File: config.mk
export PLATFORM = asap7
export DESIGN_NAME = nibble_add_arbiter
export DESIGN_NICKNAME = d
export VERILOG_FILES = /design/src/rtl/nibble_add_arbiter_pkg.sv /design/src/rtl/nibble_add_arbiter_add_unit.sv /design/src/rtl/nibble_add_arbiter.sv
export SDC_FILE = /design/constraint.sdc
export NUM_CORES = 1
export LEC_CHECK = 0
export BUFFER_PORTS_ARGS = -buffer_cell BUFx2_ASAP7_75t_R
export CORE_ASPECT_RATIO = 0.75
export CORE_MARGIN = 2
export CORE_UTILIZATION = 50
export CORNER = TC
export DETAILED_ROUTE_END_ITERATION = 6
export HOLD_SLACK_MARGIN = 3.0
export PLACE_DENSITY = 0.85
export SYNTH_ARGS = -nofsm -noshare
export SYNTH_HDL_FRONTEND = slang
export SYNTH_SLANG_ARGS = --single-unit
export TNS_END_PERCENT = 100
File: constraint.sdc
# times in ps, capacitances in fF
create_clock -name clk -period 419 [get_ports clk]
set_input_delay 62.85 -clock clk [delete_from_list [all_inputs] [get_ports clk]]
set_output_delay 62.85 -clock clk [all_outputs]
set_load 3 [all_outputs]
File: src/rtl/nibble_add_arbiter_pkg.sv
// Shared definitions for the nibble adder arbiter: controller state encoding
// and datapath widths.
package nibble_add_arbiter_pkg;

   typedef enum logic [1:0] {
      IDLE = 2'd0,
      LO   = 2'd1,
      HI   = 2'd2,
      DONE = 2'd3
   } state_t;

   localparam int NIB_W  = 4;
   localparam int SUM_W  = 5;
   localparam int FULL_W = 9;

endpackage

File: src/rtl/nibble_add_arbiter_add_unit.sv
// Shared nibble adder: adds either the lower (ctrl=0) or upper (ctrl=1)
// nibbles of two bytes, keeping the carry in the 5-bit result.
module nibble_add_unit
   import nibble_add_arbiter_pkg::*;
(
   input  logic [7:0]       a,
   input  logic [7:0]       b,
   input  logic             ctrl,
   output logic [SUM_W-1:0] q
);

   logic [NIB_W-1:0] nib_a;
   logic [NIB_W-1:0] nib_b;

   always_comb begin
      nib_a = ctrl ? a[7:4] : a[3:0];
      nib_b = ctrl ? b[7:4] : b[3:0];
      q     = {1'b0, nib_a} + {1'b0, nib_b};
   end

endmodule

File: src/rtl/nibble_add_arbiter.sv
// Two-requester front end that time-shares one nibble adder: arbitrates,
// sums low then high nibble, and returns the tagged result on a valid/ready port.
module nibble_add_arbiter
   import nibble_add_arbiter_pkg::*;
#(
   parameter bit RR_EN = 1'b1,
   parameter int CNT_W = 8
) (
   input  logic              clk,
   input  logic              rst_n,
   input  logic              req0_valid,
   output logic              req0_ready,
   input  logic [7:0]        req0_a,
   input  logic [7:0]        req0_b,
   input  logic              req1_valid,
   output logic              req1_ready,
   input  logic [7:0]        req1_a,
   input  logic [7:0]        req1_b,
   output logic              rsp_valid,
   input  logic              rsp_ready,
   output logic              rsp_id,
   output logic [SUM_W-1:0]  rsp_lo,
   output logic [SUM_W-1:0]  rsp_hi,
   output logic [FULL_W-1:0] rsp_full,
   output logic              busy,
   output logic [CNT_W-1:0]  op_count
);

   localparam logic [CNT_W-1:0] CNT_ONE = CNT_W'(1);
   localparam logic [CNT_W-1:0] CNT_MAX = {CNT_W{1'b1}};

   state_t           state;
   state_t           state_next;
   logic             last_grant;
   logic             grant;
   logic             accept;
   logic [7:0]       op_a;
   logic [7:0]       op_b;
   logic [SUM_W-1:0] sum;

   nibble_add_unit u_add (
      .a    (op_a),
      .b    (op_b),
      .ctrl (state == HI),
      .q    (sum)
   );

   // The grant only matters when a requester is valid; readies are held low in reset.
   always_comb begin
      grant = 1'b0;
      if (req0_valid && req1_valid) begin
         grant = RR_EN ? ~last_grant : 1'b0;
      end else if (req1_valid) begin
         grant = 1'b1;
      end
      req0_ready = rst_n && (state == IDLE) && req0_valid && !grant;
      req1_ready = rst_n && (state == IDLE) && req1_valid && grant;
      accept     = req0_ready || req1_ready;
   end

   always_comb begin
      state_next = state;
      unique case (state)
         IDLE: if (accept) state_next = LO;
         LO:   state_next = HI;
         HI:   state_next = DONE;
         DONE: if (rsp_ready) state_next = IDLE;
         default: state_next = IDLE;
      endcase
   end

   assign busy      = (state != IDLE);
   assign rsp_valid = (state == DONE);

   always_ff @(posedge clk or negedge rst_n) begin
      if (!rst_n) begin
         state      <= IDLE;
         last_grant <= 1'b1;
         op_a       <= '0;
         op_b       <= '0;
         rsp_id     <= 1'b0;
         rsp_lo     <= '0;
         rsp_hi     <= '0;
         rsp_full   <= '0;
         op_count   <= '0;
      end else begin
         state <= state_next;
         if (accept) begin
            op_a       <= grant ? req1_a : req0_a;
            op_b       <= grant ? req1_b : req0_b;
            rsp_id     <= grant;
            last_grant <= grant;
         end
         if (state == LO) begin
            rsp_lo <= sum;
         end
         // The high nibble sum carries weight 16 relative to the low one.
         if (state == HI) begin
            rsp_hi   <= sum;
            rsp_full <= {sum, 4'b0000} + {4'b0000, rsp_lo};
         end
         if ((state == DONE) && rsp_ready && (op_count != CNT_MAX)) begin
            op_count <= op_count + CNT_ONE;
         end
      end
   end

endmodule
# Yosys cells after proc, flatten, opt, wreduce, memory -nomap -nowiden
# Index checks and enable logic that the tools add are counted.
[totals]
reg_bits = 47
word_cells = 41
inputBits = 37
[classes]
n_bitwise = 1
n_addsub = 3
n_eq_ne = 6
muxes = 9
reduce_logical = 13
[ops]
columns = ["cell", "count"]
rows = [
  ["2-to-1 mux 8 bit", 2],
  ["adder 9 x 5 -> 9 bit", 1],
  ["adder 8 x 1 -> 8 bit, second input constant", 1],
  ["logical AND 1 bit", 8],
  ["2-to-1 mux 4 bit", 2],
  ["inequality test 8 bit, second input constant", 1],
  ["case mux 2 bit (4 select lines)", 1],
  ["adder 4 x 4 -> 5 bit", 1],
  ["== test 2 bit, second input constant", 2],
  ["2-to-1 mux 2 bit", 2],
  ["== test 2 x 1 -> 1 bit, second input constant", 1],
  ["zero test 2 bit", 1],
  ["2-to-1 mux 1 bit", 2],
  ["inequality test 2 x 1 -> 1 bit, second input constant", 1],
  ["inequality test 2 bit, second input constant", 1],
  ["AND reduction 2 bit", 1],
  ["nonzero test 2 bit", 1],
  ["zero test 1 bit", 1],
  ["logical OR 1 bit", 1],
  ["inverter 1 bit", 1],
]

# Longest topological paths before layout
# Gate-level depths: netlist (run 1).
[depth]
ltp_word = 7
mapped_depth = 10
depth_no_buf = 9

# Hierarchy
# A second synthesis (run 1) with hierarchy kept.
[unflattened]
hier_cells = 305
area_unflattened_um2 = 40.766
[modules_own_cells]
columns = ["mod", "seq_area_each_um2", "n_inst", "cells_per_inst", "area_per_inst_um2"]
rows = [
  ["nibble_add_arbiter", 17.817, 1, 267, 36.333],
  ["nibble_add_unit", 0.000, 1, 38, 4.432],
]

# Worst setup path before layout (run 1)
# Ideal clock, no wire load.
[synth_timing]
path_type = "register to register"
start = "register state[1]"
end = "register rsp_full[8]"
setup_time_ps = 18.8
t_required_ps = 400.2
period_less_slack_ps = 379.1
arrival_ps = 360.3
slack_ps = 39.9
path_stages_with_launch = 11
path_cell_list = "DFFASRHQNx1 INVx3 BUFx3 AND3x1 AOI21x1 MAJx2 MAJx2 FAx1 INVx1 AND4x1 AO21x2"
[synth_via]
elab_chain_cells = 4
word_cells_on_any_way = 5
classes_between = "2 x add/sub; 1 x eq/ne; 2 x mux"
[synth_rtl]
columns = ["item", "line", "source"]
rows = [
  ["start: declaration", "nibble_add_arbiter.sv:32", "state_t state;"],
  ["start signal: assignment", "nibble_add_arbiter.sv:87", "state <= state_next;"],
  ["== test 2 bit *", "nibble_add_arbiter.sv:44, nibble_add_arbiter.sv:98", ""],
  ["2-to-1 mux 4 bit, on equally long branches", "nibble_add_arbiter_add_unit.sv:16, nibble_add_arbiter_add_unit.sv:17", ""],
  ["adder 4 x 4 -> 5 bit", "nibble_add_arbiter_add_unit.sv:18", "q = {1'b0, nib_a} + {1'b0, nib_b};"],
  ["adder 9 x 5 -> 9 bit", "nibble_add_arbiter.sv:100", "rsp_full <= {sum, 4'b0000} + {4'b0000, rsp_lo};"],
  ["end signal: assignment", "nibble_add_arbiter.sv:100", ""],
  ["end: declaration", "nibble_add_arbiter.sv:24", "output logic [FULL_W-1:0] rsp_full,"],
]
# Mark *: on every way between the ends. The rest lies on a longest branch, timed or not.
# A chain may end at the register's enable or synchronous reset.

# Worst setup path after layout (run 1)
# Ends and elaborated chain as after synthesis.

==> impl_metrics.py, run 1 <==
metrics = {
    "route": {
        "via_per_inst": 6.20,
        "route.antenna.remaining_nets": 0,
        "route.vias.total": 2771,
        "wl_per_cell_um": 1.73,
        "drt-initial-drc-count": 33,
        "dr_wl_m3_um": 323,
        "drt_pass1_iterations": 2,
        "wl_m4_um": 116,
        "drt_drc_violations_left": 0,
        "routed_wl_um": 774,
        "m2_length_um": 310,
    },
    "worst_setup_path": {
        "cpPeakStageDelay_ps": 81,
        "cp_data_required_time_ps": 459,
        "critPathLaunchType": "register",
        "critPathKind": "reg2reg",
        "critical_path_arrival_ps": 430,
        "critical-path-top-cell-by-count": "MAJx2_ASAP7_75t_R",
        "max_stage_delay_cell_worst_path": "DFFASRHQNx1_ASAP7_75t_R",
        "critical_path.endpoint_type": "register",
        "worstPathCellList": "INVx3 -> NAND2x1 -> AOI21x1 -> MAJx2 -> MAJx2 -> FAx1 -> INVx1 -> AND4x1 -> AO21x2",
        "worstPathMaxFanout": 15,
    },
    "cts": {
        "cts.repair.resized": 0,
        "cts_buf_count": 5,
        "clock_insertion_delay_at_the_later_pin_of_the_skew_report_ps": 55,
        "clock-root-buffer": "BUFx2_ASAP7_75t_R",
        "cts.sinks": 47,
        "cts_htree_levels": 2,
        "clock_slew_at_the_register_clock_pins_of_the_worst_setup_and_hold_paths_ps": 39,
        "tritoncts": "built",
        "cts-root-to-sink-buffers": 2,
    },
    "logic_synthesis": {
        "synth.ff_latch_count": 47,
        "post_synth_num_cell_types": 32,
        "synth_compound_gate_area_share_pct": 21.5,
        "synth_instances": 275,
        "ys_seq_area_share_pct": 45.9,
        "netlist_area_um2": 38.8,
        "yosys.area_share.adder_pct": 1.73,
        "main_combinational_cell_family_by_area_after_synthesis": "compound AO/OA/AOI/OAI gates",
        "synth-simple-area-share_pct": 16.9,
        "synth_warnings": 1,
        "synthXorXnorAreaFrac_pct": 5.03,
        "post_synth.cell_area_avg_um2": 0.141,
    },
    "grt": {
        "wire_length_of_the_first_global_routing_pass_mm": 1.25,
        "grt_pass1_vias": 2536,
        "grt_remaining_overflow": 0,
        "grt_max_degree": 48,
        "grt_util_all_layers_pct": 5.76,
    },
    "die": {
        "fp.dieArea_um2": 165,
        "core.rowCount": 27,
        "floorplan.io_pins": 69,
        "floorplan.initialDensity_pct": 52.7,
        "die_h_um": 11.6,
        "chipWidth_um": 14.2,
        "core_area_um2": 73.6,
    },
    "placed_design": {
        "place.detailed.hpwl_um": 640,
        "numPortBuffers": 68,
        "place_congestion": 0.548,
        "worst_setup_timing_slack_at_the_placement_stage_ps": 2.51,
        "dpl-instance-area_um2": 46.9,
    },
    "sta": {
        "timing.max_slew.rel_slack_pct": 44.0,
        "postLayoutSetupSlackWorst_ps": 29.0,
        "grt_setup_unrepaired": "false",
        "final.min_clock_period_ps": 390,
        "fmaxAchievable_ghz": 2.56,
        "final-setup-viol-count": 0,
        "final-hold-violation-count": 0,
        "setup_clock_skew_after_layout_ps": 5.12,
        "actual_slew_at_the_worst_max_slew_pin_ps": 179,
        "fin_crit_sh_pct": 93.1,
        "final_max_slew_viol_count": 0,
        "final.setup.tns_ps": 0,
    },
    "finish": {
        "final_net_count": 431,
        "finalInstanceArea_um2": 47.9,
        "share_of_final_layout_standard_cells_stronger_than_drive_strength_1_pct": 37.4,
        "final_util_pct": 65.1,
        "area_growth_syn_to_layout_pct": 23.4,
        "antenna-diode-count": 0,
    },
    "pwr": {
        "ir_drop_v": 0.00778,
        "post-layout-total-power_uw": 877,
        "p_leak_nw": 32.8,
        "cellPowerDensity_mw_per_mm2": 18300,
    },
    "job": {
        "cap_violations": 0,
    },
    "run_status": {
        "run_status": "finished clean",
    },
    "worst_hold_path": {
        "timing.hold.worst.class": "in2reg",
    },
}
[layout by cell type, fill, tap and decap left out]
cell type                 n
DFFASRHQNx1_ASAP7_75t_R  47
AOI211x1_ASAP7_75t_R      1
BUFx8_ASAP7_75t_R         2
XOR2x2_ASAP7_75t_R        2
XNOR2x1_ASAP7_75t_R       2
BUFx6f_ASAP7_75t_R        1
TIEHIx1_ASAP7_75t_R      47
AO21x2_ASAP7_75t_R        1
INVx3_ASAP7_75t_R         2
AND4x1_ASAP7_75t_R        4
BUFx2_ASAP7_75t_R        74
AO31x2_ASAP7_75t_R        1
OR2x2_ASAP7_75t_R         2
XNOR2x2_ASAP7_75t_R       8
NOR2x1_ASAP7_75t_R        3
OR4x1_ASAP7_75t_R         3
OAI21x1_ASAP7_75t_R       4
OA211x2_ASAP7_75t_R      18
AND3x1_ASAP7_75t_R        9
OR4x2_ASAP7_75t_R         1
NAND2x1_ASAP7_75t_R      29
MAJx2_ASAP7_75t_R         2
AND2x2_ASAP7_75t_R        7
OA21x2_ASAP7_75t_R       16
NOR2x2_ASAP7_75t_R        1
FAx1_ASAP7_75t_R          2
NOR3x1_ASAP7_75t_R        1
AOI21x1_ASAP7_75t_R      22
INVx1_ASAP7_75t_R        49
BUFx3_ASAP7_75t_R         9
NAND3x1_ASAP7_75t_R       1
OR3x1_ASAP7_75t_R        10
AO21x1_ASAP7_75t_R       12
[worst max-delay path, delay by kind of cell, from the launching register on]
family | cells | cell delay, ps
AOI/OAI and AO/OA | 2 | 41
DFF | 1 | 81
adders and majority gates | 3 | 123
buffers and inverters | 2 | 58
and+or+nand+nor | 2 | 71
[cells by family after synthesis]
kind of cell / count (synthesis)
AO/OA/AOI/OAI: 75
XOR/XNOR: 12
adder cells (fa/ha/maj): 4
buffers and inverters: 65
flip-flops: 47
other: 1
AND/OR/NAND/NOR: 71
[worst paths after layout]
| kind | from | end | slack (ps) | cells past startpoint |
|---|---|---|---|---|
| worst max-delay path | state[1] | rsp_full[8] | 29 | 9 |
| worst min-delay path | rsp_ready | state[1] | 29 | 3 |
| worst max register to register | state[1] | rsp_full[8] | 29 | 9 |
| worst min register to register | op_count[7] | op_count[7] | 56 | 1 |
| max in group asynchronous | rst_n | last_grant | 300 | 2 |
| min in group asynchronous | rst_n | rsp_full[4] | 35 | 2 |
[what timing repair did]
item,4_1_cts,5_1_grt
setup endpoints to repair,2,0
hold buffers,0,0
setup buffers,2,0
[per-layer routing]
layer	vias up	track usage [%]	part of all wire [%]
M3	172	9.90	42
M4	24	3.85	15
M1	1073	-	-
M6	0	0	0
M2	1502	13.4	40
M7	-	0	0
M5	0	1.31	3.0
[cell usage after synthesis]
library cell             count  area [um^2]
BUFx3_ASAP7_75t_R            5        0.437
XNOR2x2_ASAP7_75t_R          8         1.28
FAx1_ASAP7_75t_R             2        0.408
OR2x2_ASAP7_75t_R            2        0.175
OR4x1_ASAP7_75t_R            3        0.306
DFFASRHQNx1_ASAP7_75t_R     47         17.8
TIEHIx1_ASAP7_75t_R          1       0.0437
AO21x2_ASAP7_75t_R           1        0.102
XOR2x2_ASAP7_75t_R           2        0.321
OA211x2_ASAP7_75t_R         18         2.10
BUFx2_ASAP7_75t_R            8        0.583
NOR2x2_ASAP7_75t_R           1        0.146
AOI211x1_ASAP7_75t_R         1        0.175
NOR2x1_ASAP7_75t_R           3        0.262
INVx1_ASAP7_75t_R           49         2.14
AO31x2_ASAP7_75t_R           1        0.233
NOR3x1_ASAP7_75t_R           1        0.160
OA21x2_ASAP7_75t_R          16         1.63
NAND2x1_ASAP7_75t_R         29         2.54
XNOR2x1_ASAP7_75t_R          2        0.350
OR3x1_ASAP7_75t_R           10        0.875
AND2x2_ASAP7_75t_R           7        0.612
AO21x1_ASAP7_75t_R          12         1.05
MAJx2_ASAP7_75t_R            2        0.262
BUFx6f_ASAP7_75t_R           1        0.146
AND4x1_ASAP7_75t_R           4        0.408
AND3x1_ASAP7_75t_R           9        0.787
INVx3_ASAP7_75t_R            2        0.146
OR4x2_ASAP7_75t_R            1        0.117
NAND3x1_ASAP7_75t_R          1        0.160
OAI21x1_ASAP7_75t_R          4        0.467
AOI21x1_ASAP7_75t_R         22         2.57
[stage by stage]
stage | hold slack, ps | std cells
global placement | 57.9 | 437
detailed placement | 58.6 | 437
finish | 28.8 | 447
global route | 25.5 | 447
floorplan | 36.2 | 321
CTS | 27.1 | 447
[power by group]
group | switching (mW) | internal [mW]
clock network | 0.0392 | 0.0305
registers | 0.0502 | 0.228
logic | 0.277 | 0.253
[sequential cells by signal (all words and copies together) (netlist names)]
name and cells:
rsp_id 1, state 2, op_b 8, rsp_lo 5, op_a 8, op_count 8
rsp_hi 5, rsp_full 9, last_grant 1
[final cells by class]
type,instances,area [um^2]
well taps,54,1.57
inverters,51,2.29
tie cells,47,2.06
clock buffers,8,0.787
multi-input cells,162,17.5
fillers,405,25.7
repair buffers,78,5.89
flip-flops and latches,47,17.8
No activity file was read; power rests on OpenSTA's default activity.
==> inputs of run 2 (changes only) <==
--- a/config.mk
+++ b/config.mk
@@ -7,7 +7,7 @@
 export LEC_CHECK = 0
 export BUFFER_PORTS_ARGS = -buffer_cell BUFx2_ASAP7_75t_R
 export CORE_ASPECT_RATIO = 0.75
-export CORE_MARGIN = 2
+export CORE_MARGIN = 1
 export CORE_UTILIZATION = 50
 export CORNER = TC
 export DETAILED_ROUTE_END_ITERATION = 6
==> constraint.sdc (replaced) <==
# times in ps, capacitances in fF
create_clock -name clk -period 480 [get_ports clk]
set_input_delay 72 -clock clk [delete_from_list [all_inputs] [get_ports clk]]
set_output_delay 72 -clock clk [all_outputs]
set_load 3 [all_outputs]
==> impl_metrics.py, run 2 (synthesis results as in run 1) <==
metrics = {
    "run_status": {
        "run_status": "finished clean",
    },
    "cts": {
        "cts_buf_count": 5,
        "clock-root-buffer": "BUFx2_ASAP7_75t_R",
        "tritoncts": "built",
        "cts.sinks": 47,
        "post-cts-setup-buffers": 0,
        "cts_htree_levels": 2,
        "clock_insertion_delay_at_the_later_pin_of_the_skew_report_ps": 54,
        "hold_buffers": 0,
        "clock_slew_at_the_register_clock_pins_of_the_worst_setup_and_hold_paths_ps": 38,
        "cts.repair.resized": 0,
        "cts-root-to-sink-buffers": 2,
    },
    "worst_setup_path": {
        "critPathLaunchType": "register",
        "max_stage_delay_cell_worst_path": "FAx1_ASAP7_75t_R",
        "worstPathCellList": "BUFx3 -> AND3x1 -> AOI21x1 -> FAx1 -> NOR3x1 -> NAND3x1 -> AO31x2",
        "cp_data_required_time_ps": 519,
        "critPathBufInv": 1,
        "critical_path.endpoint_type": "register",
        "cpPeakStageDelay_ps": 131,
        "path_delay_family": "adder cells",
        "worstPathMaxFanout": 10,
        "critPathKind": "reg2reg",
        "critical_path_arrival_ps": 492,
    },
    "die": {
        "core_area_um2": 73.6,
        "floorplan.io_pins": 69,
        "die_h_um": 9.63,
        "core.rowCount": 27,
        "floorplan.initialDensity_pct": 52.7,
        "fp.dieArea_um2": 117,
        "chipWidth_um": 12.2,
    },
    "route": {
        "routed_wl_um": 685,
        "wl_per_cell_um": 1.55,
        "route.vias.total": 2713,
        "drt_pass1_iterations": 3,
        "via_per_inst": 6.12,
        "route.antenna.remaining_nets": 0,
        "drt-initial-drc-count": 51,
        "drt_drc_violations_left": 0,
    },
    "finish": {
        "antenna-diode-count": 0,
        "share_of_final_layout_standard_cells_stronger_than_drive_strength_1_pct": 36.8,
        "area_growth_syn_to_layout_pct": 22.2,
        "final_util_pct": 64.4,
        "most_frequent_standard_cell_in_the_layout_excluding_fill_and_tap_cells": "BUFx2_ASAP7_75t_R",
        "layout.cells.non_filler": 443,
        "largest_register_ffs": 9,
        "finalInstanceArea_um2": 47.4,
        "mostFrequentLayoutCells": "75 x BUFx2_ASAP7_75t_R, 49 x INVx1_ASAP7_75t_R, 47 x DFFASRHQNx1_ASAP7_75t_R, 47 x TIEHIx1_ASAP7_75t_R, 29 x NAND2x1_ASAP7_75t_R",
        "fill_cell_count": 414,
        "multiInputGateArea_um2": 17.5,
        "layout.area.seq_um2": 17.8,
        "registers.top_by_ff_count": "rsp_full",
        "final_net_count": 427,
    },
    "grt": {
        "wire_length_of_the_first_global_routing_pass_mm": 1.13,
        "grt_remaining_overflow": 0,
        "grt_pass1_vias": 2576,
        "grt_max_degree": 48,
        "grt_util_all_layers_pct": 7.41,
    },
    "placed_design": {
        "place.detailed.hpwl_um": 568,
        "numPortBuffers": 68,
        "dpl-instance-area_um2": 46.7,
        "dp.cells": 435,
        "worst_setup_timing_slack_at_the_placement_stage_ps": 34.6,
        "place_congestion": 0.550,
    },
    "sta": {
        "grt_setup_unrepaired": "false",
        "final.hold.worst_slack_ps": 40.8,
        "final.min_clock_period_ps": 453,
        "final_max_slew_viol_count": 0,
        "actual_slew_at_the_worst_max_slew_pin_ps": 175,
        "final.setup.tns_ps": 0,
        "fmaxAchievable_ghz": 2.21,
        "final-hold-violation-count": 0,
        "final-setup-viol-count": 0,
        "timing.max_slew.rel_slack_pct": 45.4,
        "postLayoutSetupSlackWorst_ps": 26.7,
        "setup_clock_skew_after_layout_ps": 5.24,
        "fin_crit_sh_pct": 94.4,
    },
    "job": {
        "cap_violations": 0,
    },
    "pwr": {
        "p_leak_nw": 32.2,
        "cellPowerDensity_mw_per_mm2": 15700,
        "ir_drop_v": 0.00634,
        "post-layout-total-power_uw": 742,
    },
    "worst_hold_path": {
        "timing.hold.worst.class": "in2reg",
    },
}
-- run 2: changes by cell type in the layout (fill, tap and decap cells not counted) --
cell,before,now
BUFx2_ASAP7_75t_R,74,75
BUFx10_ASAP7_75t_R,0,1
BUFx6f_ASAP7_75t_R,1,0
BUFx8_ASAP7_75t_R,2,0
BUFx3_ASAP7_75t_R,9,6
-- run 2: worst paths after layout --
kind / slack (ps) / depth (start not counted) / to / start
worst min register to register: 56 / 1 / op_b[7] / op_b[7]
worst max register to register: 27 / 7 / rsp_full[7] / state[0]
min in group asynchronous: 50 / 2 / rsp_hi[4] / rst_n
worst min-delay path: 41 / 3 / state[1] / rsp_ready
max in group asynchronous: 351 / 2 / last_grant / rst_n
worst max-delay path: 27 / 7 / rsp_full[7] / state[0]
-- run 2: per-layer routing --
metal	wire length (um)	vias to the layer above	global-route usage, %
M1	-	1065	-
M2	267	1455	16.9
M3	312	166	14.2
M4	94	27	4.02
M5	11	0	1.11
M6	0	0	0
M7	0	-	0
-- run 2: final cells by class --
class,instances,share of cell area (%)
tie cells,47,4.33
inverters,51,4.83
multi-input cells,162,36.9
well taps,54,3.32
clock buffers,8,1.51
flip-flops and latches,47,37.6
repair buffers,74,11.6
-- run 2: worst register-to-register path, stage delays in order (launching register included) --
cell and delay (ps):
DFFASRHQNx1_ASAP7_75t_R 108, BUFx3_ASAP7_75t_R 47, AND3x1_ASAP7_75t_R 24, AOI21x1_ASAP7_75t_R 21
FAx1_ASAP7_75t_R 131, NOR3x1_ASAP7_75t_R 54, NAND3x1_ASAP7_75t_R 32, AO31x2_ASAP7_75t_R 24
-- run 2: power breakdown --
part	switching, mW	internal, mW	total (mW)
Sequential	0.0478	0.199	0.247
Combinational	0.233	0.206	0.438
Clock	0.0338	0.0234	0.0572
==> inputs of run 3 (changes only) <==
--- a/config.mk
+++ b/config.mk
@@ -12,6 +12,7 @@
 export CORNER = TC
 export DETAILED_ROUTE_END_ITERATION = 6
 export HOLD_SLACK_MARGIN = 3.0
+export MAX_ROUTING_LAYER = M5
 export PLACE_DENSITY = 0.85
 export SYNTH_ARGS = -nofsm -noshare
 export SYNTH_HDL_FRONTEND = slang
==> impl_metrics.py, run 3 (synthesis results as in run 1) <==
metrics = {
    "run_status": {
        "run_status": "finished clean",
    },
    "cts": {
        "cts-root-to-sink-buffers": 2,
        "cts.repair.resized": 0,
        "post-cts-setup-buffers": 0,
        "cts_htree_levels": 2,
        "cts_buf_count": 5,
        "clock-root-buffer": "BUFx2_ASAP7_75t_R",
        "clock_slew_at_the_register_clock_pins_of_the_worst_setup_and_hold_paths_ps": 38,
        "tritoncts": "built",
        "clock_insertion_delay_at_the_later_pin_of_the_skew_report_ps": 55,
        "hold_buffers": 0,
        "cts.sinks": 47,
    },
    "route": {
        "drt-initial-drc-count": 68,
        "drt_pass1_iterations": 6,
        "route.vias.total": 2694,
        "drt_drc_violations_left": 0,
        "via_per_inst": 6.08,
        "wl_per_cell_um": 1.62,
        "routed_wl_um": 717,
        "route.antenna.remaining_nets": 0,
    },
    "placed_design": {
        "worst_setup_timing_slack_at_the_placement_stage_ps": 26.7,
        "numPortBuffers": 68,
        "dp.cells": 435,
        "place.detailed.hpwl_um": 582,
        "place_congestion": 0.615,
    },
    "finish": {
        "layout.cells.non_filler": 443,
        "area_growth_syn_to_layout_pct": 22.2,
        "registers.top_by_ff_count": "rsp_full",
        "antenna-diode-count": 0,
        "mostFrequentLayoutCells": "75 x BUFx2_ASAP7_75t_R, 49 x INVx1_ASAP7_75t_R, 47 x DFFASRHQNx1_ASAP7_75t_R, 47 x TIEHIx1_ASAP7_75t_R, 29 x NAND2x1_ASAP7_75t_R",
        "final_net_count": 427,
        "most_frequent_standard_cell_in_the_layout_excluding_fill_and_tap_cells": "BUFx2_ASAP7_75t_R",
        "fill_cell_count": 399,
        "share_of_final_layout_standard_cells_stronger_than_drive_strength_1_pct": 36.8,
        "largest_register_ffs": 9,
    },
    "pwr": {
        "cellPowerDensity_mw_per_mm2": 15700,
        "ir_drop_v": 0.00581,
        "p_leak_nw": 32.2,
        "post-layout-total-power_uw": 747,
    },
    "sta": {
        "final-hold-violation-count": 0,
        "final.min_clock_period_ps": 459,
        "grt_setup_unrepaired": "false",
        "final-setup-viol-count": 0,
        "fmaxAchievable_ghz": 2.18,
        "actual_slew_at_the_worst_max_slew_pin_ps": 180,
        "final.setup.tns_ps": 0,
        "timing.max_slew.rel_slack_pct": 43.8,
        "setup_clock_skew_after_layout_ps": 5.30,
        "fin_crit_sh_pct": 95.6,
        "final_max_slew_viol_count": 0,
        "postLayoutSetupSlackWorst_ps": 21.3,
    },
    "worst_setup_path": {
        "cpPeakStageDelay_ps": 133,
        "critPathLaunchType": "register",
        "ff2ff_path_depth": 7,
        "setup.worst_path.end": "rsp_full[7]",
        "cp_data_required_time_ps": 521,
        "worstReg2RegEnd": "rsp_full[7]",
        "critPathKind": "reg2reg",
        "worstPathCellList": "BUFx3 -> AND3x1 -> AOI21x1 -> FAx1 -> NOR3x1 -> NAND3x1 -> AO31x2",
        "worstPathMaxFanout": 10,
        "crit_start": "state[0]",
        "max_stage_delay_cell_worst_path": "FAx1_ASAP7_75t_R",
        "reg2reg_slack_ps": 21,
        "r2r_start": "state[0]",
        "critical_path.endpoint_type": "register",
        "critical_path_arrival_ps": 500,
    },
    "die": {
        "chipWidth_um": 12.2,
        "core_area_um2": 73.6,
        "core.rowCount": 27,
        "floorplan.io_pins": 69,
        "fp.dieArea_um2": 117,
        "floorplan.initialDensity_pct": 52.7,
        "die_h_um": 9.63,
    },
    "grt": {
        "grt_util_all_layers_pct": 10.3,
        "wire_length_of_the_first_global_routing_pass_mm": 1.20,
        "grt_remaining_overflow": 0,
        "grt_max_degree": 48,
        "grt_pass1_vias": 2647,
    },
    "job": {
        "cap_violations": 0,
    },
    "worst_hold_path": {
        "timing.hold.worst.class": "in2reg",
    },
}
run 3: cell counts in the layout (fill, tap and decap cells not counted):
No cell type changed its count.
run 3: metrics by stage:
| step | cell area (um^2) | utilization [%] | hold WS (ps) |
|---|---|---|---|
| after floorplan | 40.8 | - | 45.3 |
| after detailed placement | 46.7 | 63.5 | 58.7 |
| after global placement | 46.7 | 63.5 | 58.6 |
| after global routing | 47.4 | 64.4 | 32.8 |
| after CTS | 47.4 | 64.4 | 36.4 |
| final | 47.4 | 64.4 | 39.2 |
run 3: worst max-delay path: cells and delay by family, from the launching register on:
kind / cells / cell delay (ps)
adders and majority gates: 1 / 133
and+or+nand+nor: 3 / 111
DFF: 1 / 108
buffers and inverters: 1 / 46
AOI/OAI and AO/OA: 2 / 44
run 3: final cells by class:
type	count	area (um^2)	share of cell area, %
Tap cell	54	1.57	3.32
Tie cell	47	2.06	4.33
Multi-Input combinational cell	162	17.5	36.9
Clock buffer	8	0.714	1.51
Timing Repair Buffer	74	5.48	11.6
Inverter	51	2.29	4.83
Sequential cell	47	17.8	37.6
run 3: worst min-delay path by stage:
stage                         start          to  slack, ps  depth (start not counted)
after floorplan               rst_n  last_grant         45                          0
after global placement      op_b[7]     op_b[7]         59                          1
after detailed placement    op_b[7]     op_b[7]         59                          1
after CTS                 rsp_ready    state[1]         36                          3
after global routing      rsp_ready    state[1]         33                          3
final                     rsp_ready    state[1]         39                          3
run 3: power breakdown:
group | internal (mW) | leakage (nW) | total (mW) | switching [mW]
Combinational | 0.206 | 22.5 | 0.442 | 0.236
Sequential | 0.199 | 8.87 | 0.247 | 0.0479
Clock | 0.0234 | 0.784 | 0.0583 | 0.0349
run 3: per-layer routing:
| metal | GRT usage (%) | routed length, um |
|---|---|---|
| M5 | 2.10 | 20 |
| M2 | 18.5 | 289 |
| M4 | 3.38 | 76 |
| M3 | 15.0 | 329 |
| M6 | - | 0 |
| M7 | - | 0 |
